Note: the PDK is modified. The flow below ran on IHP SG13G2 with a modified .lib file, in which the cells' delays, pin capacitances and power were randomly rescaled. The results are therefore not those of the original IHP SG13G2. The other PDK files (.lef, .gds, wire RC) are unchanged.

File: src/rtl/if_fetch_unit_pkg.sv
// Shared fetch-stage definitions: FSM states, default PC constants and the
// bubble instruction word used when the IF/ID register is flushed.
package if_fetch_unit_pkg;

  // Fetch sequencer states.
  //   IDLE  : first cycle after reset, no request and ready is ignored
  //   FETCH : request pc_reg and accept the response
  //   HOLD  : a response arrived during a freeze and is parked in the skid
  //   DROP  : a branch redirected the PC while a request was outstanding
  //           (the stale response is awaited, then thrown away)
  typedef enum logic [1:0] {
    IDLE  = 2'd0,
    FETCH = 2'd1,
    HOLD  = 2'd2,
    DROP  = 2'd3
  } fetch_state_t;

  localparam int unsigned DEFAULT_WIDTH    = 32;
  localparam logic [31:0] DEFAULT_RESET_PC = 32'h0000_0000;
  localparam int unsigned DEFAULT_PC_STEP  = 4;

  // Instruction word placed in IF/ID for a bubble or flush.
  localparam logic [31:0] NOP_INST = 32'h0000_0000;

endpackage

File: src/rtl/if_fetch_unit_if_id_reg.sv
// Generic pipeline register between two stages. Flush clears the contents and
// dominates hold; hold keeps the current contents; otherwise new data loads.
module if_fetch_unit_if_id_reg #(
  parameter int W = 32
) (
  input  logic         clk,
  input  logic         rst,
  input  logic         flush,
  input  logic         hold,
  input  logic [W-1:0] inst_in,
  input  logic [W-1:0] pc_in,
  input  logic         valid_in,
  output logic [W-1:0] inst_out,
  output logic [W-1:0] pc_out,
  output logic         valid_out
);

  // Register update with priority flush > hold > load.
  always_ff @(posedge clk or negedge rst) begin
    if (!rst) begin
      inst_out  <= '0;
      pc_out    <= '0;
      valid_out <= 1'b0;
    end else if (flush) begin
      inst_out  <= '0;
      pc_out    <= '0;
      valid_out <= 1'b0;
    end else if (!hold) begin
      inst_out  <= inst_in;
      pc_out    <= pc_in;
      valid_out <= valid_in;
    end
  end

endmodule

File: src/rtl/if_fetch_unit.sv
// Instruction-fetch stage: PC, variable-latency memory handshake, a one-entry
// skid buffer for responses arriving under freeze, and the IF/ID register.
module if_fetch_unit
  import if_fetch_unit_pkg::*;
#(
  parameter int          n        = 32,
  parameter logic [n-1:0] RESET_PC = n'(DEFAULT_RESET_PC),
  parameter int          PC_STEP  = DEFAULT_PC_STEP
) (
  input  logic         clk,
  input  logic         rst,
  input  logic         freeze,
  input  logic         branch_taken,
  input  logic [n-1:0] branch_addr,
  output logic         imem_req,
  output logic [n-1:0] imem_addr,
  input  logic         imem_ready,
  input  logic [n-1:0] imem_rdata,
  output logic [n-1:0] Inst_out,
  output logic [n-1:0] PC_out,
  output logic         valid_out
);

  localparam logic [n-1:0] STEP = n'(PC_STEP);
  localparam logic [n-1:0] NOP  = n'(NOP_INST);

  fetch_state_t state;
  fetch_state_t next_state;

  logic [n-1:0] pc_reg;
  logic [n-1:0] pc_inc;
  logic [n-1:0] drop_addr;

  logic         skid_valid;
  logic [n-1:0] skid_inst;
  logic [n-1:0] skid_pc;

  logic         pc_load;
  logic [n-1:0] pc_next;
  logic         drop_load;
  logic         skid_fill;
  logic         skid_clear;

  logic         ifid_flush;
  logic         ifid_hold;
  logic [n-1:0] ifid_inst;
  logic [n-1:0] ifid_pc;
  logic         ifid_valid;

  assign pc_inc = pc_reg + STEP;

  // While draining a stale request the address must stay on the old PC, so
  // DROP presents its own captured address instead of pc_reg.
  assign imem_addr = (state == DROP) ? drop_addr : pc_reg;

  // State register.
  always_ff @(posedge clk or negedge rst) begin
    if (!rst) begin
      state <= IDLE;
    end else begin
      state <= next_state;
    end
  end

  // Next-state selection; a taken branch overrides freeze and ready.
  always_comb begin
    next_state = state;
    case (state)
      IDLE: begin
        next_state = FETCH;
      end
      FETCH: begin
        if (branch_taken) begin
          next_state = imem_ready ? FETCH : DROP;
        end else if (imem_ready && freeze) begin
          next_state = HOLD;
        end
      end
      HOLD: begin
        if (branch_taken || !freeze) begin
          next_state = FETCH;
        end
      end
      DROP: begin
        if (!branch_taken && imem_ready) begin
          next_state = FETCH;
        end
      end
      default: begin
        next_state = IDLE;
      end
    endcase
  end

  // Output and datapath control decoded from state and inputs.
  always_comb begin
    imem_req   = (state == FETCH) || (state == DROP);
    pc_load    = 1'b0;
    pc_next    = pc_reg;
    drop_load  = 1'b0;
    skid_fill  = 1'b0;
    skid_clear = 1'b0;
    ifid_flush = 1'b0;
    ifid_hold  = 1'b1;
    ifid_inst  = NOP;
    ifid_pc    = '0;
    ifid_valid = 1'b0;
    if (branch_taken) begin
      pc_load    = 1'b1;
      pc_next    = branch_addr;
      ifid_flush = 1'b1;
      skid_clear = 1'b1;
      drop_load  = (state == FETCH) && !imem_ready;
    end else begin
      case (state)
        FETCH: begin
          if (imem_ready) begin
            pc_load = 1'b1;
            pc_next = pc_inc;
            if (freeze) begin
              skid_fill = 1'b1;
            end else begin
              ifid_hold  = 1'b0;
              ifid_inst  = imem_rdata;
              ifid_pc    = pc_inc;
              ifid_valid = 1'b1;
            end
          end else if (!freeze) begin
            ifid_flush = 1'b1;
          end
        end
        HOLD: begin
          if (!freeze) begin
            ifid_hold  = 1'b0;
            ifid_inst  = skid_inst;
            ifid_pc    = skid_pc;
            ifid_valid = skid_valid;
            skid_clear = 1'b1;
          end
        end
        default: begin
        end
      endcase
    end
  end

  // Program counter.
  always_ff @(posedge clk or negedge rst) begin
    if (!rst) begin
      pc_reg <= RESET_PC;
    end else if (pc_load) begin
      pc_reg <= pc_next;
    end
  end

  // Address of the outstanding request being drained after a branch.
  always_ff @(posedge clk or negedge rst) begin
    if (!rst) begin
      drop_addr <= RESET_PC;
    end else if (drop_load) begin
      drop_addr <= pc_reg;
    end
  end

  // One-entry skid buffer holding a response that arrived under freeze.
  always_ff @(posedge clk or negedge rst) begin
    if (!rst) begin
      skid_valid <= 1'b0;
      skid_inst  <= '0;
      skid_pc    <= '0;
    end else if (skid_clear) begin
      skid_valid <= 1'b0;
      skid_inst  <= '0;
      skid_pc    <= '0;
    end else if (skid_fill) begin
      skid_valid <= 1'b1;
      skid_inst  <= imem_rdata;
      skid_pc    <= pc_inc;
    end
  end

  if_fetch_unit_if_id_reg #(
    .W(n)
  ) u_if_id_reg (
    .clk      (clk),
    .rst      (rst),
    .flush    (ifid_flush),
    .hold     (ifid_hold),
    .inst_in  (ifid_inst),
    .pc_in    (ifid_pc),
    .valid_in (ifid_valid),
    .inst_out (Inst_out),
    .pc_out   (PC_out),
    .valid_out(valid_out)
  );

endmodule

File: config.mk
export PLATFORM = ihp-sg13g2
export DESIGN_NAME = if_fetch_unit
export DESIGN_NICKNAME = d
export VERILOG_FILES = /design/src/rtl/if_fetch_unit_pkg.sv /design/src/rtl/if_fetch_unit_if_id_reg.sv /design/src/rtl/if_fetch_unit.sv
export SDC_FILE = /design/constraint.sdc
export NUM_CORES = 1
export LEC_CHECK = 0
export BUFFER_PORTS_ARGS = -buffer_cell sg13g2_buf_4
export CAP_MARGIN = 20
export CORE_ASPECT_RATIO = 1.2
export CORE_UTILIZATION = 58
export CTS_BUF_LIST = sg13g2_buf_8
export DETAILED_ROUTE_END_ITERATION = 16
export LIB_FILES = /design/modified/sg13g2_stdcell_typ_1p20V_25C.lib
export PLACE_DENSITY = 0.83
export SYNTH_ARGS = -nofsm -noshare
export SYNTH_HDL_FRONTEND = slang
export SYNTH_SLANG_ARGS = --single-unit
File: constraint.sdc
create_clock -name clk -period 2.5 [get_ports clk]
set_input_delay 0.125 -clock clk [delete_from_list [all_inputs] [get_ports clk]]
set_output_delay 0.125 -clock clk [all_outputs]
set_load 0.005 [all_outputs]
File: ihp-sg13g2_excerpts/config.mk
# From ihp-sg13g2/config.mk (excerpt)
# A value set with ?= is a default, which the design's own settings replace.
export DONT_USE_CELLS += \
sg13g2_lgcp_1 \
sg13g2_sighold \
sg13g2_slgcp_1 \
sg13g2_dfrbp_2
export IO_PLACER_V ?= Metal2
export IO_PLACER_H ?= Metal3
export CORE_MARGIN ?= 17.5
export PLACE_DENSITY ?= 0.65
export MIN_ROUTING_LAYER    ?= Metal2
export MAX_ROUTING_LAYER    ?= Metal5
File: ihp-sg13g2_excerpts/tech.lef
# From ihp-sg13g2/lef/sg13g2_tech.lef (excerpt)
LAYER Metal2
  TYPE ROUTING ;
  DIRECTION VERTICAL ;
  PITCH 0.48 ;
  WIDTH 0.20 ;
END Metal2
LAYER Metal3
  TYPE ROUTING ;
  DIRECTION HORIZONTAL ;
  PITCH 0.42 ;
  WIDTH 0.20 ;
END Metal3
LAYER Metal4
  TYPE ROUTING ;
  DIRECTION VERTICAL ;
  PITCH 0.48 ;
  WIDTH 0.20 ;
END Metal4
LAYER Metal5
  TYPE ROUTING ;
  DIRECTION HORIZONTAL ;
  PITCH 0.42 ;
  WIDTH 0.20 ;
END Metal5
# From ihp-sg13g2/lef/sg13g2_stdcell.lef (excerpt)
SITE CoreSite
  CLASS CORE ;
  SIZE 0.48 BY 3.78 ;
END CoreSite
File: ihp-sg13g2_excerpts/setRC.tcl
# From ihp-sg13g2/setRC.tcl (excerpt)
# Resistance in kohm and capacitance in pF, per um of wire. Final timing uses extracted values instead.
set_layer_rc -layer Metal2 -resistance 2.53519E-03 -capacitance 1.69121E-04
set_layer_rc -layer Metal3 -resistance 1.54329E-03 -capacitance 1.82832E-04
set_layer_rc -layer Metal4 -resistance 6.31424E-04 -capacitance 1.66454E-04
set_layer_rc -layer Metal5 -resistance 6.84051E-04 -capacitance 8.57431E-05
set_wire_rc -signal -resistance 2.07259E-03 -capacitance 1.73072E-04
set_wire_rc -clock -resistance 2.48603E-03 -capacitance 1.44812E-04
File: ihp-sg13g2_excerpts/modified/cells.lib
/* Modified .lib (not the original IHP SG13G2 values) */
/* Excerpt of the modified library that the flow read. It holds, for a selection of cell families,
   the type with the most instances after synthesis of the first run. Some cells of the worst setup
   path after synthesis of the first run are included. Delay tables are given for some arcs of that
   path, cut to the rows and columns near its slews and loads. Further tables are examples, with
   their first few index points only. Other cells, attributes and tables are omitted. */
/* /design/modified/sg13g2_stdcell_typ_1p20V_25C.lib (modified) */
library (sg13g2_stdcell_typ_1p20V_25C) {
  delay_model : table_lookup;
  capacitive_load_unit (1,pf);
  leakage_power_unit : "1pW";
  time_unit : "1ns";
  voltage_unit : "1V";
  nom_voltage : 1.2;
  power_lut_template (POWER_7x7ds1) {
    variable_1 : input_transition_time;
    variable_2 : total_output_net_capacitance;
  }
  lu_table_template (TIMING_DELAY_7x7ds1) {
    variable_1 : input_net_transition;
    variable_2 : total_output_net_capacitance;
  }
  power_lut_template (passive_POWER_7x1ds1) {
    variable_1 : input_transition_time;
  }
  cell (sg13g2_a21oi_2) {
    area : 14.5152;
    pin (Y) {
      direction : "output";
      function : "!((A1*A2)+B1)";
      timing () {
        related_pin : "A2";
        timing_sense : negative_unate;
        timing_type : combinational;
        cell_fall (TIMING_DELAY_7x7ds1) {
          index_1 ("0.174, 0.3294, 0.6408, 1.263");
          index_2 ("0.001, 0.0468, 0.078");
          values ( \
            "0.0901021, 0.215883, 0.2859", \
            "0.115742, 0.271305, 0.349444", \
            "0.149872, 0.357872, 0.453448", \
            "0.195245, 0.486417, 0.610647" \
          );
        }
      }
    }
    pin (A1) {
      direction : "input";
      capacitance : 0.00476669;
    }
    pin (A2) {
      direction : "input";
      capacitance : 0.00498583;
    }
    pin (B1) {
      direction : "input";
      capacitance : 0.00462489;
    }
  }
  cell (sg13g2_a22oi_1) {
    area : 10.8486;
    cell_leakage_power : 112.481;
    pin (Y) {
      direction : "output";
      function : "!((A1*A2)+(B1*B2))";
    }
    pin (A1) {
      direction : "input";
      capacitance : 0.00254496;
    }
    pin (A2) {
      direction : "input";
      capacitance : 0.00253847;
    }
    pin (B1) {
      direction : "input";
      capacitance : 0.00249105;
    }
    pin (B2) {
      direction : "input";
      capacitance : 0.00247262;
    }
  }
  cell (sg13g2_and4_1) {
    area : 14.5152;
    cell_leakage_power : 104.817;
    pin (X) {
      direction : "output";
      function : "(A*B*C*D)";
      timing () {
        related_pin : "A";
        timing_sense : positive_unate;
        timing_type : combinational;
        cell_rise (TIMING_DELAY_7x7ds1) {
          index_1 ("0.0186, 0.0966, 0.174");
          index_2 ("0.001, 0.0234");
          values ( \
            "0.0876129, 0.15142", \
            "0.110772, 0.175108", \
            "0.129687, 0.194729" \
          );
        }
      }
    }
    pin (A) {
      direction : "input";
      capacitance : 0.0021091;
    }
    pin (B) {
      direction : "input";
      capacitance : 0.00222125;
    }
    pin (C) {
      direction : "input";
      capacitance : 0.00221716;
    }
    pin (D) {
      direction : "input";
      capacitance : 0.00222424;
    }
  }
  cell (sg13g2_buf_1) {
    area : 7.2576;
    cell_leakage_power : 45.23;
    pin (X) {
      direction : "output";
      function : "A";
    }
    pin (A) {
      direction : "input";
      capacitance : 0.00278397;
    }
  }
  cell (sg13g2_buf_8) {
    area : 23.5872;
    pin (X) {
      direction : "output";
      function : "A";
      timing () {
        related_pin : "A";
        timing_sense : positive_unate;
        timing_type : combinational;
        cell_rise (TIMING_DELAY_7x7ds1) {
          index_1 ("0.0186, 0.0966");
          index_2 ("0.001, 0.1872, 0.312");
          values ( \
            "0.0581052, 0.133859, 0.179481", \
            "0.0974256, 0.174403, 0.21987" \
          );
        }
      }
    }
    pin (A) {
      direction : "input";
      capacitance : 0.0105359;
    }
  }
  cell (sg13g2_dfrbpq_1) {
    area : 48.9888;
    cell_leakage_power : 398.202;
    pin (Q) {
      direction : "output";
      function : "IQ";
      timing () {
        related_pin : "CLK";
        timing_sense : non_unate;
        timing_type : rising_edge;
        cell_rise (TIMING_DELAY_7x7ds1) {
          index_1 ("0.0186, 0.0966");
          index_2 ("0.001, 0.0234");
          values ( \
            "0.140681, 0.1994", \
            "0.174495, 0.233732" \
          );
        }
      }
    }
    pin (CLK) {
      direction : "input";
      capacitance : 0.00274198;
      internal_power () {
        rise_power (passive_POWER_7x1ds1) {
          index_1 ("0.0186, 0.0966, 0.174");
          values ( \
            "0.0102735, 0.00991427, 0.00993882" \
          );
        }
      }
    }
    pin (D) {
      direction : "input";
      capacitance : 0.00140542;
    }
    pin (RESET_B) {
      direction : "input";
      capacitance : 0.00503579;
    }
    ff (IQ,IQN) {
      clear : "RESET_B'";
      clocked_on : "CLK";
      next_state : "D";
    }
  }
  cell (sg13g2_inv_1) {
    area : 5.4432;
    cell_leakage_power : 45.9923;
    pin (Y) {
      direction : "output";
      function : "!(A)";
      timing () {
        related_pin : "A";
        timing_sense : negative_unate;
        timing_type : combinational;
        cell_rise (TIMING_DELAY_7x7ds1) {
          index_1 ("0.0186, 0.0966, 0.174");
          index_2 ("0.001, 0.0234");
          values ( \
            "0.0141896, 0.0585789", \
            "0.027485, 0.0878915", \
            "0.0341269, 0.111111" \
          );
        }
      }
    }
    pin (A) {
      direction : "input";
      capacitance : 0.00252336;
    }
  }
  cell (sg13g2_mux2_1) {
    area : 18.144;
    cell_leakage_power : 201.998;
    pin (X) {
      direction : "output";
      function : "(!S*A0)+(S*A1)";
      timing () {
        related_pin : "A0";
        timing_sense : positive_unate;
        timing_type : combinational;
        cell_rise (TIMING_DELAY_7x7ds1) {
          index_1 ("0.0186, 0.0966, 0.174");
          index_2 ("0.001, 0.0234");
          values ( \
            "0.087094, 0.164946", \
            "0.126244, 0.204463", \
            "0.152886, 0.232089" \
          );
        }
      }
      internal_power () {
        related_pin : "S";
        rise_power (POWER_7x7ds1) {
          index_1 ("0.0186, 0.0966, 0.174");
          index_2 ("0.001, 0.0234");
          values ( \
            "0.00698911, 0.00728217", \
            "0.00691878, 0.00719698", \
            "0.00689476, 0.00711844" \
          );
        }
      }
    }
    pin (A0) {
      direction : "input";
      capacitance : 0.00255811;
    }
    pin (A1) {
      direction : "input";
      capacitance : 0.00265384;
    }
    pin (S) {
      direction : "input";
      capacitance : 0.00464629;
    }
  }
  cell (sg13g2_nand2_1) {
    area : 7.2576;
    cell_leakage_power : 45.4975;
    pin (Y) {
      direction : "output";
      function : "!(A*B)";
    }
    pin (A) {
      direction : "input";
      capacitance : 0.00245304;
    }
    pin (B) {
      direction : "input";
      capacitance : 0.0025314;
    }
  }
  cell (sg13g2_nand4_1) {
    area : 10.8864;
    pin (Y) {
      direction : "output";
      function : "!(A*B*C*D)";
      timing () {
        related_pin : "C";
        timing_sense : negative_unate;
        timing_type : combinational;
        cell_fall (TIMING_DELAY_7x7ds1) {
          index_1 ("0.0186, 0.0966, 0.174");
          index_2 ("0.001, 0.0234");
          values ( \
            "0.0641437, 0.208262", \
            "0.0849204, 0.232553", \
            "0.099438, 0.253668" \
          );
        }
      }
    }
    pin (A) {
      direction : "input";
      capacitance : 0.00244038;
    }
    pin (B) {
      direction : "input";
      capacitance : 0.00255879;
    }
    pin (C) {
      direction : "input";
      capacitance : 0.00257471;
    }
    pin (D) {
      direction : "input";
      capacitance : 0.00254944;
    }
  }
  cell (sg13g2_nor3_1) {
    area : 9.072;
    cell_leakage_power : 44.6895;
    pin (Y) {
      direction : "output";
      function : "!(A+B+C)";
    }
    pin (A) {
      direction : "input";
      capacitance : 0.00325186;
    }
    pin (B) {
      direction : "input";
      capacitance : 0.00326404;
    }
    pin (C) {
      direction : "input";
      capacitance : 0.00313066;
    }
  }
  cell (sg13g2_nor4_2) {
    area : 21.7728;
    pin (Y) {
      direction : "output";
      function : "!(A+B+C+D)";
      timing () {
        related_pin : "C";
        timing_sense : negative_unate;
        timing_type : combinational;
        cell_rise (TIMING_DELAY_7x7ds1) {
          index_1 ("0.0186, 0.0966");
          index_2 ("0.001, 0.0468");
          values ( \
            "0.113447, 0.454467", \
            "0.142805, 0.48686" \
          );
        }
      }
    }
    pin (A) {
      direction : "input";
      capacitance : 0.00621959;
    }
    pin (B) {
      direction : "input";
      capacitance : 0.00617453;
    }
    pin (C) {
      direction : "input";
      capacitance : 0.00612582;
    }
    pin (D) {
      direction : "input";
      capacitance : 0.00597669;
    }
  }
  cell (sg13g2_o21ai_1) {
    area : 9.072;
    cell_leakage_power : 98.7792;
    pin (Y) {
      direction : "output";
      function : "!((A1+A2)*B1)";
      timing () {
        related_pin : "A1";
        timing_sense : negative_unate;
        timing_type : combinational;
        cell_rise (TIMING_DELAY_7x7ds1) {
          index_1 ("0.0186, 0.0966");
          index_2 ("0.001, 0.0234, 0.039");
          values ( \
            "0.062831, 0.210209, 0.311125", \
            "0.0896274, 0.24067, 0.341852" \
          );
        }
      }
      internal_power () {
        related_pin : "B1";
        rise_power (POWER_7x7ds1) {
          index_1 ("0.0186, 0.0966, 0.174");
          index_2 ("0.001, 0.0234");
          values ( \
            "0.000932116, 0.00121478", \
            "0.000847703, 0.00108487", \
            "0.000929313, 0.00100525" \
          );
        }
      }
    }
    pin (A1) {
      direction : "input";
      capacitance : 0.00266352;
    }
    pin (A2) {
      direction : "input";
      capacitance : 0.00263907;
    }
    pin (B1) {
      direction : "input";
      capacitance : 0.00253561;
    }
  }
  cell (sg13g2_or4_1) {
    area : 14.5152;
    cell_leakage_power : 68.26;
    pin (X) {
      direction : "output";
      function : "(A+B+C+D)";
      timing () {
        related_pin : "A";
        timing_sense : positive_unate;
        timing_type : combinational;
        cell_rise (TIMING_DELAY_7x7ds1) {
          index_1 ("0.0186, 0.0966");
          index_2 ("0.001, 0.0234");
          values ( \
            "0.0655235, 0.133075", \
            "0.107311, 0.174714" \
          );
        }
      }
    }
    pin (A) {
      direction : "input";
      capacitance : 0.00219967;
    }
    pin (B) {
      direction : "input";
      capacitance : 0.00212258;
    }
    pin (C) {
      direction : "input";
      capacitance : 0.00209473;
    }
    pin (D) {
      direction : "input";
      capacitance : 0.00202495;
    }
  }
  cell (sg13g2_xnor2_1) {
    area : 14.5152;
    cell_leakage_power : 122.703;
    pin (Y) {
      direction : "output";
      function : "!(A^B)";
      timing () {
        related_pin : "A";
        timing_sense : non_unate;
        timing_type : combinational;
        cell_rise (TIMING_DELAY_7x7ds1) {
          index_1 ("0.0186, 0.0966");
          index_2 ("0.001, 0.0234");
          values ( \
            "0.0451488, 0.154724", \
            "0.0680084, 0.181424" \
          );
        }
      }
    }
    pin (A) {
      direction : "input";
      capacitance : 0.0062964;
    }
    pin (B) {
      direction : "input";
      capacitance : 0.00569891;
    }
  }
}
(results with the modified .lib)
# Word-level counts from Yosys, hierarchy flattened
# Cells that the tools add are included.
[totals] inputBits=69 register_bits=196 elab_cells=84 output_inout_bits=98
[classes] add_sub_neg=1 n_eq_ne=7 reduce_logical=14 n_mux=53
[op_table] operator="$mux 32" count=20
[op_table] operator="$pmux 32 s2" count=2
[op_table] operator="$add 32x3->32 const B" count=1
[op_table] operator="$mux 1" count=23
[op_table] operator="$mux 2" count=5
[op_table] operator="$pmux 2 s4" count=1
[op_table] operator="$ne 2x2->1 const B" count=3
[op_table] operator="$reduce_and 3->1" count=2
[op_table] operator="$reduce_bool 2->1" count=3
[op_table] operator="$eq 2x2->1 const B" count=2
[op_table] operator="$pmux 1 s2" count=2
[op_table] operator="$logic_and 1x1->1" count=3
[op_table] operator="$logic_not 1->1" count=3
[op_table] operator="$ne 3x3->1 const B" count=1
[op_table] operator="$eq 2x1->1 const B" count=1
[op_table] operator="$logic_not 2->1" count=1
[op_table] operator="$logic_or 1x1->1" count=2

# Logic depth before layout (Yosys ltp)
# Gate-level depths: netlist of the first run.
[logic_depth] ltp_word=7 ltp_mapped=9 depth_no_buf=4

# Hierarchy
# Synthesis of the first run repeated with hierarchy kept, for this count alone.
[hier_totals] cells_unflattened=1047 hier_area_um2=18286.4
[by_module_without_submodules] mod="if_fetch_unit" seq_area_each_um2=6417.5 instances=1 cells_per_inst=766 area_each_um2=12962.9
[by_module_without_submodules] mod="if_fetch_unit_if_id_reg" seq_area_each_um2=3184.3 instances=1 cells_per_inst=281 area_each_um2=5323.4

# Least setup slack after synthesis of the first run
# Ideal clock, no wire load.
[synth_timing] kind="reg-to-reg" start="register pc_reg[4]" end="register skid_pc[28]" setup_ps=127 n_path_buf=2 arrival_time_ps=1096 required_ps=2373 path_stages_with_launch=7 period_less_slack_ps=1224 setup_slack_ps=1276 path_cell_list="dfrbpq_1 -> buf_8 -> nand4_1 -> buf_4 -> nor4_2 -> a21oi_2 -> nor4_2"
[synth_via] elab_chain_len=3
[synth_rtl] item="start: declaration" line_no="if_fetch_unit.sv:30" rtl="logic [n-1:0] pc_reg;"
[synth_rtl] item="start signal: assignment" line_no="if_fetch_unit.sv:152" rtl="pc_reg <= pc_next;"
[synth_rtl] item="$add 32x3->32" line_no="if_fetch_unit.sv:50" rtl="assign pc_inc = pc_reg + STEP;"
[synth_rtl] item="$mux 32" line_no="if_fetch_unit.sv:175" rtl="end else if (skid_fill) begin"
[synth_rtl] item="$mux 32" line_no="if_fetch_unit.sv:171" rtl="end else if (skid_clear) begin"
[synth_rtl] item="end signal: assignment" line_no="if_fetch_unit.sv:178" rtl="skid_pc <= pc_inc;"
[synth_rtl] item="end: declaration" line_no="if_fetch_unit.sv:36" rtl="logic [n-1:0] skid_pc;"
# No other way between the ends. The select of a mux whose other input is x is not followed.
# A chain may end at the register's enable or synchronous reset.

# Worst setup path after layout of the first run
[layout_timing] start="register state[0]" end="register u_if_id_reg.pc_out[25]"
[layout_via] elab_chain_len=5 word_cells_on_any_way=11 cone_classes="eq/ne (3); mux (8)"
[layout_rtl] item="start: declaration" line_no="if_fetch_unit.sv:27" rtl="fetch_state_t state;"
[layout_rtl] item="start signal: assignment" line_no="if_fetch_unit.sv:61" rtl="state <= next_state;"
[layout_rtl] item="$eq 2x2->1 / $eq 2x1->1 (equally long branches)" line_no="if_fetch_unit.sv:115" rtl="case (state)"
[layout_rtl] item="$pmux 32 s2" line_no="if_fetch_unit.sv:115"
[layout_rtl] item="$mux 32" line_no="if_fetch_unit.sv:108" rtl="if (branch_taken) begin"
[layout_rtl] item="$mux 32" line_no="if_fetch_unit_if_id_reg.sv:28" rtl="end else if (!hold) begin"
[layout_rtl] item="$mux 32" line_no="if_fetch_unit_if_id_reg.sv:24" rtl="end else if (flush) begin"
[layout_rtl] item="end signal: assignment" line_no="if_fetch_unit_if_id_reg.sv:30" rtl="pc_out <= pc_in;"
[layout_rtl] item="end: declaration" line_no="if_fetch_unit_if_id_reg.sv:14" rtl="output logic [W-1:0] pc_out,"
# Several ways; a longest one is shown, not always the timed one. The select of a mux whose other input is x is not followed.

# Cells and area after synthesis of the first run, for the excerpt's cell types
[synth_cells_by_type] cell_type="dfrbpq_1" count=196 total_area_um2=9601.8
[synth_cells_by_type] cell_type="nand2_1" count=119 total_area_um2=863.7
[synth_cells_by_type] cell_type="o21ai_1" count=116 total_area_um2=1052.4
[synth_cells_by_type] cell_type="buf_1" count=104 total_area_um2=754.8
[synth_cells_by_type] cell_type="a22oi_1" count=72 total_area_um2=781.1
[synth_cells_by_type] cell_type="mux2_1" count=68 total_area_um2=1233.8
[synth_cells_by_type] cell_type="inv_1" count=60 total_area_um2=326.6
[synth_cells_by_type] cell_type="nand4_1" count=54 total_area_um2=587.9
[synth_cells_by_type] cell_type="nor3_1" count=42 total_area_um2=381.0
[synth_cells_by_type] cell_type="or4_1" count=21 total_area_um2=304.8
[synth_cells_by_type] cell_type="xnor2_1" count=17 total_area_um2=246.8
[synth_cells_by_type] cell_type="and4_1" count=12 total_area_um2=174.2
[synth_cells_by_type] cell_type="buf_8" count=3 total_area_um2=70.8
[synth_cells_by_type] cell_type="nor4_2" count=3 total_area_um2=65.3
[synth_cells_by_type] cell_type="a21oi_2" count=2 total_area_um2=29.0
[synth_cells_by_type] cell_type="types not in the excerpt (16)" count=247 total_area_um2=2320.6
[synth_cells_by_type] cell_type="all cells" count=1136 total_area_um2=18794.5

# Slew, load and delay along the worst setup path after synthesis of the first run
# Ideal clock, no wire load.
[synth_launch] kind="reg-to-reg" launch_clock_arrival_ns=0.0000
[synth_path_arcs] cell_type="dfrbpq_1" pins="CLK -> Q" edges="rise -> rise" input_transition_ns=0.0000 output_load_pF=0.0107 cell_delay_ns=0.1580 t_out_ns=0.1580
[synth_path_arcs] cell_type="buf_8" pins="A -> X" edges="rise -> rise" input_transition_ns=0.0490 output_load_pF=0.0257 cell_delay_ns=0.0835 t_out_ns=0.2416
[synth_path_arcs] cell_type="nand4_1" pins="C -> Y" edges="rise -> fall" input_transition_ns=0.0287 output_load_pF=0.0044 cell_delay_ns=0.0885 t_out_ns=0.3301
[synth_path_arcs] cell_type="buf_4" pins="A -> X" edges="fall -> fall" input_transition_ns=0.0719 output_load_pF=0.0279 cell_delay_ns=0.1111 t_out_ns=0.4412
[synth_path_arcs] cell_type="nor4_2" pins="A -> Y" edges="fall -> rise" input_transition_ns=0.0390 output_load_pF=0.0313 cell_delay_ns=0.3717 t_out_ns=0.8130
[synth_path_arcs] cell_type="a21oi_2" pins="A2 -> Y" edges="rise -> fall" input_transition_ns=0.3960 output_load_pF=0.0061 cell_delay_ns=0.1416 t_out_ns=0.9546
[synth_path_arcs] cell_type="nor4_2" pins="C -> Y" edges="fall -> rise" input_transition_ns=0.0855 output_load_pF=0.0014 cell_delay_ns=0.1416 t_out_ns=1.0962
[synth_path_end] arrival_time_ns=1.0962 required_ns=2.3726 setup_slack_ns=1.2764

(results with the modified .lib)
==> results of run 1 <==
==> final cells by class <==
type	instances	area, um2	area share
Clock buffer	49	1160	0.0489
Clock inverter	4	21.8	0.000922
Sequential cell	196	9600	0.407
Inverter	60	327	0.0138
Multi-Input combinational cell	748	7800	0.330
Timing Repair Buffer	402	4710	0.199
==> synth_stat cells <==
cell type and number:
nor4_1 36, a21o_1 3, xor2_1 4, a221oi_1 2, buf_1 104, nand3b_1 1
nor3_2 1, nor4_2 3, and3_1 3, a21oi_1 50, nand3_1 63, buf_4 3
buf_2 22, and2_1 2, and4_1 12, nand2b_1 11, nand2_1 119, o21ai_1 116
nand4_1 54, dfrbpq_1 196, a22oi_1 72, nor2b_1 5, nor2_1 37, mux2_1 68
nor3_1 42, inv_1 60, or4_1 21, or2_1 4, buf_8 3, xnor2_1 17
a21oi_2 2
==> metrics by stage <==
stage,setup WS (ns),cells
global route,0.600,1459
finish,0.700,1459
floorplan,1.28,1136
detailed placement,0.804,1342
global placement,0.899,1342
CTS,0.726,1458
==> timing repair <==
action | CTS | global route
setup buffers | 0 | 0
endpoints found under the hold margin | 95 | 1
hold buffers | 63 | 1
==> how the worst max path moves through the flow <==
stage	cells past startpoint	slack (ns)	end	startpoint
after floorplan	6	1.28	skid_pc[28]$_DFFE_PN0P_	pc_reg[4]$_DFFE_PN0P_
after detailed placement	7	0.80	u_if_id_reg.inst_out[24]$_DFFE_PN0P_	state[0]$_DFFE_PN0P_
after global placement	9	0.90	skid_inst[7]$_DFFE_PN0P_	state[0]$_DFFE_PN0P_
after CTS	5	0.73	imem_addr[0]	state[0]$_DFFE_PN0P_
final	6	0.70	u_if_id_reg.pc_out[25]$_DFFE_PN0P_	state[0]$_DFFE_PN0P_
after global routing	9	0.60	skid_inst[5]$_DFFE_PN0P_	state[0]$_DFFE_PN0P_
==> per-layer routing <==
| layer | track usage | wire length [um] | vias up | share of wire |
|---|---|---|---|---|
| Metal1 | - | - | 4871 | - |
| Metal5 | 0 | 91 | - | 0.0020 |
| Metal2 | 0.330 | 23000 | 4727 | 0.51 |
| Metal3 | 0.191 | 19100 | 480 | 0.42 |
| Metal4 | 0.00486 | 2780 | 17 | 0.062 |
==> placed cells by master, fill, tap and decap left out, types with 42 or more instances in the layout <==
master,n
buf_8,49
buf_4,166
a21oi_1,50
inv_1,64
mux2_1,68
o21ai_1,116
nor3_1,42
buf_1,169
nand3_1,63
a22oi_1,72
dfrbpq_1,196
nand4_1,54
dlygate4sd3_1,64
nand2_1,119
==> kinds of logic after synthesis <==
kind of cell | count (synthesis) | synth area share
mux | 68 | 0.0656
flops | 196 | 0.511
simple gates | 414 | 0.206
buf+inv | 192 | 0.0742
xor+xnor | 21 | 0.0162
compound gates | 245 | 0.127
==> critical path, stage by stage (launching register included) <==
cell      delay, ns
dfrbpq_1       0.24
nand3b_1       0.23
buf_1          0.22
nor3_1         0.50
buf_1          0.30
nand4_1        0.14
nand3_1        0.06
==> power by group through the flow <==
stage	Combinational, uW	Clock (uW)	Sequential (uW)
floorplan	534	0	4510
CTS	1010	1750	4560
global route	1130	1880	4590
detailed placement	960	0	4590
finish	1020	1750	4560
global placement	932	0	4570
==> key figures, run 1 <==
Worst setup path
  • Worst Setup End Kind: register
  • CP Launch Type: register
  • R2R Setup Slk: 0.70 ns
  • Critical path type: register to register
  • Critical Path RT: 2.74 ns
  • Reg-to-reg critical path startpoint: state[0]$_DFFE_PN0P_
  • Reg-to-reg endpoint: u_if_id_reg.pc_out[25]$_DFFE_PN0P_
  • Reg2reg path depth: 6
  • Crit path DAT: 2.04 ns
  • CP max FO: 8

STA
  • Period utilisation layout: 0.720
  • Slew Limit Fails: 0
  • Hold violation total from the final report: 0
  • Final setup viols: 0
  • Tightest Pin Transition: 0.560 ns
  • Max-fanout violation count: 1
  • Max_slew headroom: 0.777
  • RSZ-0062 raised after global routing: no
  • Worst hold slack: 0.0295 ns
  • Setup TNS: 0 ns
  • Min Tclk post-route: 1.80 ns
  • Setup Skew: 0.0102 ns
  • Max Clock Freq: 0.555 GHz

GRT
  • Initial antenna violation count: 0
  • Largest net degree at the start of global routing: 17
  • Total congestion overflow: 0
  • First-pass GRT wire length: 70,000 um
  • Vias in the first global route: 9,943
  • Total GRT Usage: 0.128

Run status
  • Failing checks: max-fanout violations
  • Status: finished, violations left

Power
  • Switching pwr: 1710 uW
  • VDD IR max: 6.00 mV
  • Total power: 7330 uW
  • Part of the power in registers: 0.622
  • Int Pwr: 5630 uW
  • Logic pwr share: 0.140
  • Static leakage: 0.524 uW
  • PD cells: 310 nW/um2
  • Sw Share: 0.233
  • Clk pwr share: 0.238

Detailed routing
  • Post-route ant nets: 0
  • Post-route DRC: 0
  • First drt pass iteration count: 5
  • Post-Route WL: 44,900 um
  • Number of DRC markers in iteration 0: 874
  • WL per Instance: 30.8 um
  • Vias after detailed routing: 10,100
  • Vias/cell: 6.92

Floorplanning
  • IO Pins: 167
  • Die Y: 232 um
  • Core area: 31,600 um2
  • Die ar.: 46,300 um2
  • N_taps: 0
  • Initial Util: 0.596
  • Row Count: 51
  • Die width: 199 um

Synth
  • Cell variety after synth: 31
  • Number of synthesized register bits: 196
  • Cells after Synth: 1,136
  • Post-synth top area share: 0.511
  • Synth Cell Area: 18,800 um2
  • Post-synth top area cell: dfrbpq_1
  • Yosys Warn Count: 1
  • Syn Nets: 1,205
  • Top cells by area, synth: dfrbpq_1 (51%), mux2_1 (6.6%), o21ai_1 (5.6%)
  • Register area share after synthesis: 0.511
  • Syn avg cell area: 16.5 um2

Min path
  • Worst Hold Depth: 3
  • Hold crit path type: input pin to register
  • Hold endpoint: pc_reg[31]$_DFFE_PN0P_
  • Hold Startpoint: branch_addr[31]

Layout
  • Number of diodes: 0
  • Final nets: 1,526
  • Fin util: 0.748
  • Layout cell share with drive strength beyond 1: 0.154
  • Layout filler cell count: 1,298
  • Post-route cell area: 23,600 um2
  • Synthesis-to-finish area growth: 25.6%

Place
  • IO buf count: 166
  • DP HPWL: 33,100 um
  • Final GP Congestion: 0.532
  • Cell Area, Placed: 21,400 um2

Job
  • Max cap viols: 0

Clock tree
  • Clk slew on worst S/H paths: 0.03 ns
  • Number of buffers created by CTS: 49
  • Clock root cell: buf_8
  • Clock Path Buffers: 3
  • # resized after CTS: 0
  • CTS H-tree depth: 5
  • Clock Latency Late Sink: 0.35 ns
  • TritonCTS sink count: 196
  • TritonCTS clock tree: done
Note: power is estimated with default switching activity, not from simulation.
==> inputs of run 2 (changes only) <==
clock period = 1.73 ns   (was 2.5 ns; I/O delays follow)
(results with the modified .lib)
==> key figures, run 2 (same netlist as run 1, synthesis figures left out) <==
STA
  • Slew Limit Fails: 0
  • Max-fanout violation count: 1
  • Period utilisation layout: 0.885
  • Setup TNS: 0 ns
  • Max Clock Freq: 0.653 GHz
  • Min Tclk post-route: 1.53 ns
  • Max_slew headroom: 0.843
  • Hold violation total from the final report: 0
  • RSZ-0062 raised after global routing: no
  • Tightest Pin Transition: 0.394 ns
  • Setup Skew: 0.00718 ns
  • Final setup viols: 0

Detailed routing
  • Post-Route WL: 45,100 um
  • Vias after detailed routing: 10,200
  • Vias/cell: 6.88
  • First drt pass iteration count: 5
  • WL per Instance: 30.5 um
  • Number of DRC markers in iteration 0: 848
  • Post-route ant nets: 0
  • Post-route DRC: 0

Floorplanning
  • IO Pins: 167
  • Row Count: 51
  • Initial Util: 0.596
  • Core area: 31,600 um2
  • Die ar.: 46,300 um2
  • N_taps: 0
  • Die width: 199 um
  • Die Y: 232 um

Clock tree
  • Clock root cell: buf_8
  • Post-CTS setup buffers: 0
  • Clk slew on worst S/H paths: 0.03 ns
  • Number of buffers created by CTS: 49
  • Clock Latency Late Sink: 0.35 ns
  • TritonCTS clock tree: done
  • TritonCTS sink count: 196
  • CTS H-tree depth: 5
  • Clock Path Buffers: 3

Layout
  • Commonest non-fill, non-tap cells in the layout: dfrbpq_1 (196), buf_4 (171), buf_1 (164)
  • Sequential cell area: 9600 um2
  • Synthesis-to-finish area growth: 26.8%
  • Final cell count without fillers: 1,478
  • Number of diodes: 0
  • Post-route cell area: 23,800 um2
  • Fin util: 0.756
  • Layout cell share with drive strength beyond 1: 0.167
  • Final nets: 1,545
  • Commonest non-fill, non-tap cell in the layout: dfrbpq_1
  • Layout filler cell count: 1,274
  • Multi-input gate area: 7800 um2

Worst setup path
  • CP Launch Type: register
  • R2R Setup Slk: 0.20 ns
  • Crit path DAT: 1.75 ns
  • CP max FO: 8
  • Critical path type: register to register
  • Worst setup path startpoint: pc_reg[3]$_DFFE_PN0P_
  • Reg-to-reg critical path startpoint: pc_reg[3]$_DFFE_PN0P_
  • Reg-to-reg endpoint: skid_pc[25]$_DFFE_PN0P_
  • Worst Setup End Kind: register
  • Critical Path RT: 1.95 ns
  • CP endpoint: skid_pc[25]$_DFFE_PN0P_
  • Reg2reg path depth: 5

GRT
  • Total congestion overflow: 0
  • Vias in the first global route: 9,992
  • Largest net degree at the start of global routing: 17
  • Total GRT Usage: 0.130
  • Initial antenna violation count: 0
  • First-pass GRT wire length: 70,500 um

Power
  • Int Pwr: 8140 uW
  • VDD IR max: 5.69 mV
  • Sw Share: 0.232
  • Logic pwr share: 0.140
  • PD cells: 445 nW/um2
  • Switching pwr: 2460 uW
  • Static leakage: 0.514 uW
  • Clk pwr share: 0.238
  • Part of the power in registers: 0.622

Min path
  • Hold crit path type: input pin to register

Run status
  • Status: finished, violations left
  • Failing checks: max-fanout violations

Place
  • Cell Area, Placed: 21,600 um2
  • DP HPWL: 33,200 um
  • Placed Cells: 1,359
  • IO buf count: 166
  • Final GP Congestion: 0.541

Job
  • Max cap viols: 0
-- run 2: critical path, stage by stage, from the launching register on --
cell,delay (ns)
dfrbpq_1,0.26
nand4_1,0.29
buf_1,0.20
nor4_1,0.34
a21oi_1,0.15
nor3_1,0.15
-- run 2: per-stage QoR --
step / hold slack (ns) / setup slack [ns] / power (uW)
floorplan: 0.171 / 0.506 / 7290
CTS: 0.0940 / 0.0432 / 10600
global placement: 0.229 / 0.318 / 7960
global route: 0.0991 / 0.0977 / 11000
detailed placement: 0.233 / 0.278 / 8020
finish: 0.123 / 0.199 / 10600
-- run 2: power groups by stage --
stage / Clock (uW) / Sequential (uW) / Combinational, uW
global route: 2710 / 6630 / 1640
CTS: 2510 / 6590 / 1470
finish: 2530 / 6600 / 1480
global placement: 0 / 6610 / 1350
detailed placement: 0 / 6630 / 1390
floorplan: 0 / 6520 / 771
-- run 2: worst min-delay path by stage --
stage                                 startpoint                                end  slack (ns)  cells past startpoint
after floorplan                              rst           drop_addr[0]$_DFFE_PN0P_        0.17                      0
after global placement    skid_pc[5]$_DFFE_PN0P_  u_if_id_reg.pc_out[5]$_DFFE_PN0P_        0.23                      2
after detailed placement  skid_pc[3]$_DFFE_PN0P_  u_if_id_reg.pc_out[3]$_DFFE_PN0P_        0.23                      2
after CTS                             imem_ready             pc_reg[16]$_DFFE_PN0P_        0.09                      4
after global routing                  imem_ready             pc_reg[16]$_DFFE_PN0P_         0.1                      4
final                                 imem_ready             pc_reg[16]$_DFFE_PN0P_        0.12                      4
-- run 2: layout make-up --
cell class | count | share of cell area
Multi-Input combinational cell | 748 | 0.327
Clock buffer | 49 | 0.0485
Clock inverter | 4 | 0.000913
Timing Repair Buffer | 421 | 0.207
Sequential cell | 196 | 0.403
Inverter | 60 | 0.0137
-- run 2: routing by layer --
metal / part of all wire / GRT usage / wire (um)
Metal2: 0.50 / 0.334 / 22700
Metal3: 0.43 / 0.194 / 19400
Metal4: 0.063 / 0.00524 / 2840
Metal5: 0.0024 / 0 / 110
-- run 2: timing repair --
| item | 4_1_cts | 5_1_grt |
|---|---|---|
| hold buffers | 66 | 0 |
| resized for setup | 0 | 1 |
| hold endpoints to repair | 98 | 0 |
| setup endpoints to repair | 0 | 12 |
==> inputs of run 3 (changes only) <==
--- a/config.mk
+++ b/config.mk
@@ -10,2 +10,3 @@
 export CORE_ASPECT_RATIO = 1.2
+export CORE_MARGIN = 24
 export CORE_UTILIZATION = 58
@@ -15,2 +16,3 @@
 export PLACE_DENSITY = 0.83
+export SLEW_MARGIN = 15
 export SYNTH_ARGS = -nofsm -noshare
==> constraint.sdc (replaced) <==
create_clock -name clk -period 1.73 [get_ports clk]
set_input_delay 0.173 -clock clk [delete_from_list [all_inputs] [get_ports clk]]
set_output_delay 0.173 -clock clk [all_outputs]
set_load 0.005 [all_outputs]
(results with the modified .lib)
==> key figures, run 3 (same netlist as run 1, synthesis figures left out) <==
Run status
  • Status: finished, violations left
  • Failing checks: max-fanout violations

Detailed routing
  • First drt pass iteration count: 5
  • Vias/cell: 6.84
  • Post-Route WL: 44,600 um
  • Vias after detailed routing: 9,965
  • Post-route DRC: 0
  • Post-route ant nets: 0
  • Number of DRC markers in iteration 0: 762
  • WL per Instance: 30.7 um

Floorplanning
  • N_taps: 0
  • Row Count: 51
  • Die Y: 245 um
  • Initial Util: 0.594
  • Die ar.: 52,100 um2
  • Die width: 212 um
  • Core area: 31,600 um2
  • IO Pins: 167

Power
  • Int Pwr: 8130 uW
  • Logic pwr share: 0.140
  • VDD IR max: 12.5 mV
  • PD cells: 448 nW/um2
  • Clk pwr share: 0.238
  • Static leakage: 0.530 uW
  • Switching pwr: 2440 uW
  • Part of the power in registers: 0.622
  • Sw Share: 0.231

STA
  • Min Tclk post-route: 1.58 ns
  • Slew Limit Fails: 0
  • Final setup viols: 0
  • Period utilisation layout: 0.915
  • Tightest Pin Transition: 0.489 ns
  • Max_slew headroom: 0.805
  • Worst hold slack: 0.0217 ns
  • Hold violation total from the final report: 0
  • Setup Skew: 0.00876 ns
  • RSZ-0062 raised after global routing: no
  • Max-fanout violation count: 1
  • Max Clock Freq: 0.632 GHz
  • Setup TNS: 0 ns

Clock tree
  • Clock Latency Late Sink: 0.34 ns
  • CTS H-tree depth: 5
  • TritonCTS clock tree: done
  • Clock Path Buffers: 3
  • TritonCTS sink count: 196
  • Clk slew on worst S/H paths: 0.03 ns
  • Post-CTS setup buffers: 0
  • Number of buffers created by CTS: 49
  • Clock root cell: buf_8

Worst setup path
  • Reg-to-reg endpoint: u_if_id_reg.pc_out[16]$_DFFE_PN0P_
  • CP Launch Type: register
  • Crit-path max cell delay: 0.26 ns
  • Most used cell, CP: buf_1
  • R2R Setup Slk: 0.15 ns
  • Crit-path slowest cell: nand3b_1
  • Crit path DAT: 1.82 ns
  • Reg-to-reg critical path startpoint: state[0]$_DFFE_PN0P_
  • Critical Path RT: 1.97 ns
  • Critical path type: register to register
  • Reg2reg path depth: 8
  • Worst path cell trace: nand3b_1 -> buf_1 -> buf_1 -> buf_1 -> buf_1 -> nor4_1 -> o21ai_1 -> nand3_1
  • Worst Setup End Kind: register
  • CP max FO: 8

GRT
  • First-pass GRT wire length: 69,300 um
  • Total GRT Usage: 0.113
  • Total congestion overflow: 0
  • Largest net degree at the start of global routing: 17
  • Vias in the first global route: 10,100
  • Initial antenna violation count: 0

Place
  • DP HPWL: 33,900 um
  • IO buf count: 166
  • Placed Cells: 1,355
  • Final GP Congestion: 0.563

Layout
  • Commonest non-fill, non-tap cells in the layout: dfrbpq_1 (196), buf_4 (173), buf_1 (154)
  • Commonest non-fill, non-tap cell in the layout: dfrbpq_1
  • Final nets: 1,523
  • Number of diodes: 0
  • Final cell count without fillers: 1,456
  • Layout cell share with drive strength beyond 1: 0.174
  • Synthesis-to-finish area growth: 25.4%

Min path
  • Hold endpoint: pc_reg[20]$_DFFE_PN0P_
  • Hold Startpoint: branch_addr[20]
  • Hold crit path type: input pin to register
  • Worst Hold Depth: 3

Job
  • Max cap viols: 0
run 3: final cells by class:
class                           count  area (um2)
Multi-Input combinational cell    748        7800
Inverter                           60         327
Clock inverter                      4        21.8
Fill cell                        1327        8080
Clock buffer                       49        1160
Sequential cell                   196        9600
Timing Repair Buffer              399        4660
run 3: metrics by stage:
| stage | area [um2] | utilization | setup slack [ns] | total power, uW |
|---|---|---|---|---|
| floorplan | 18800 | - | 0.506 | 7290 |
| global placement | 21600 | 0.683 | 0.286 | 7990 |
| detailed placement | 21600 | 0.683 | 0.230 | 8040 |
| CTS | 23600 | 0.745 | 0.0809 | 10600 |
| global route | 23600 | 0.745 | 0.0361 | 11000 |
| finish | 23600 | 0.745 | 0.147 | 10600 |
run 3: critical path: cells and delay by family, from the launching register on:
kind	cells	cell delay, ns
simple gates	3	0.46
buf+inv	4	0.70
compound gates	1	0.07
flops	1	0.24
run 3: power by group through the flow:
stage / registers, uW / logic (uW) / clock network [uW]
5_1_grt: 6620 / 1640 / 2700
3_3_place_gp: 6600 / 1390 / 0
2_1_floorplan: 6520 / 771 / 0
6_report: 6580 / 1480 / 2510
4_1_cts: 6570 / 1480 / 2510
3_5_place_dp: 6620 / 1420 / 0
run 3: layer usage:
metal | wire (um) | share of wire | GRT usage
Metal2 | 22300 | 0.50 | 0.280
Metal3 | 19900 | 0.45 | 0.176
Metal4 | 2380 | 0.053 | 0.00480
Metal5 | 30 | 0.00067 | 0
run 3: how the worst max path moves through the flow:
stage,startpoint,to,slack (ns),cells past startpoint
2_1_floorplan,pc_reg[4]$_DFFE_PN0P_,skid_pc[28]$_DFFE_PN0P_,0.51,6
6_report,state[0]$_DFFE_PN0P_,u_if_id_reg.pc_out[16]$_DFFE_PN0P_,0.15,8
5_1_grt,state[0]$_DFFE_PN0P_,skid_inst[18]$_DFFE_PN0P_,0.04,7
4_1_cts,state[0]$_DFFE_PN0P_,imem_addr[16],0.08,5
3_3_place_gp,imem_ready,skid_inst[23]$_DFFE_PN0P_,0.29,8
3_5_place_dp,state[0]$_DFFE_PN0P_,skid_inst[20]$_DFFE_PN0P_,0.23,7
run 3: repair_timing:
action | in CTS | in global routing
gates resized for setup | 0 | 1
endpoints found under the setup margin | 0 | 9
hold buffers | 48 | 0
hold endpoints to repair | 80 | 0
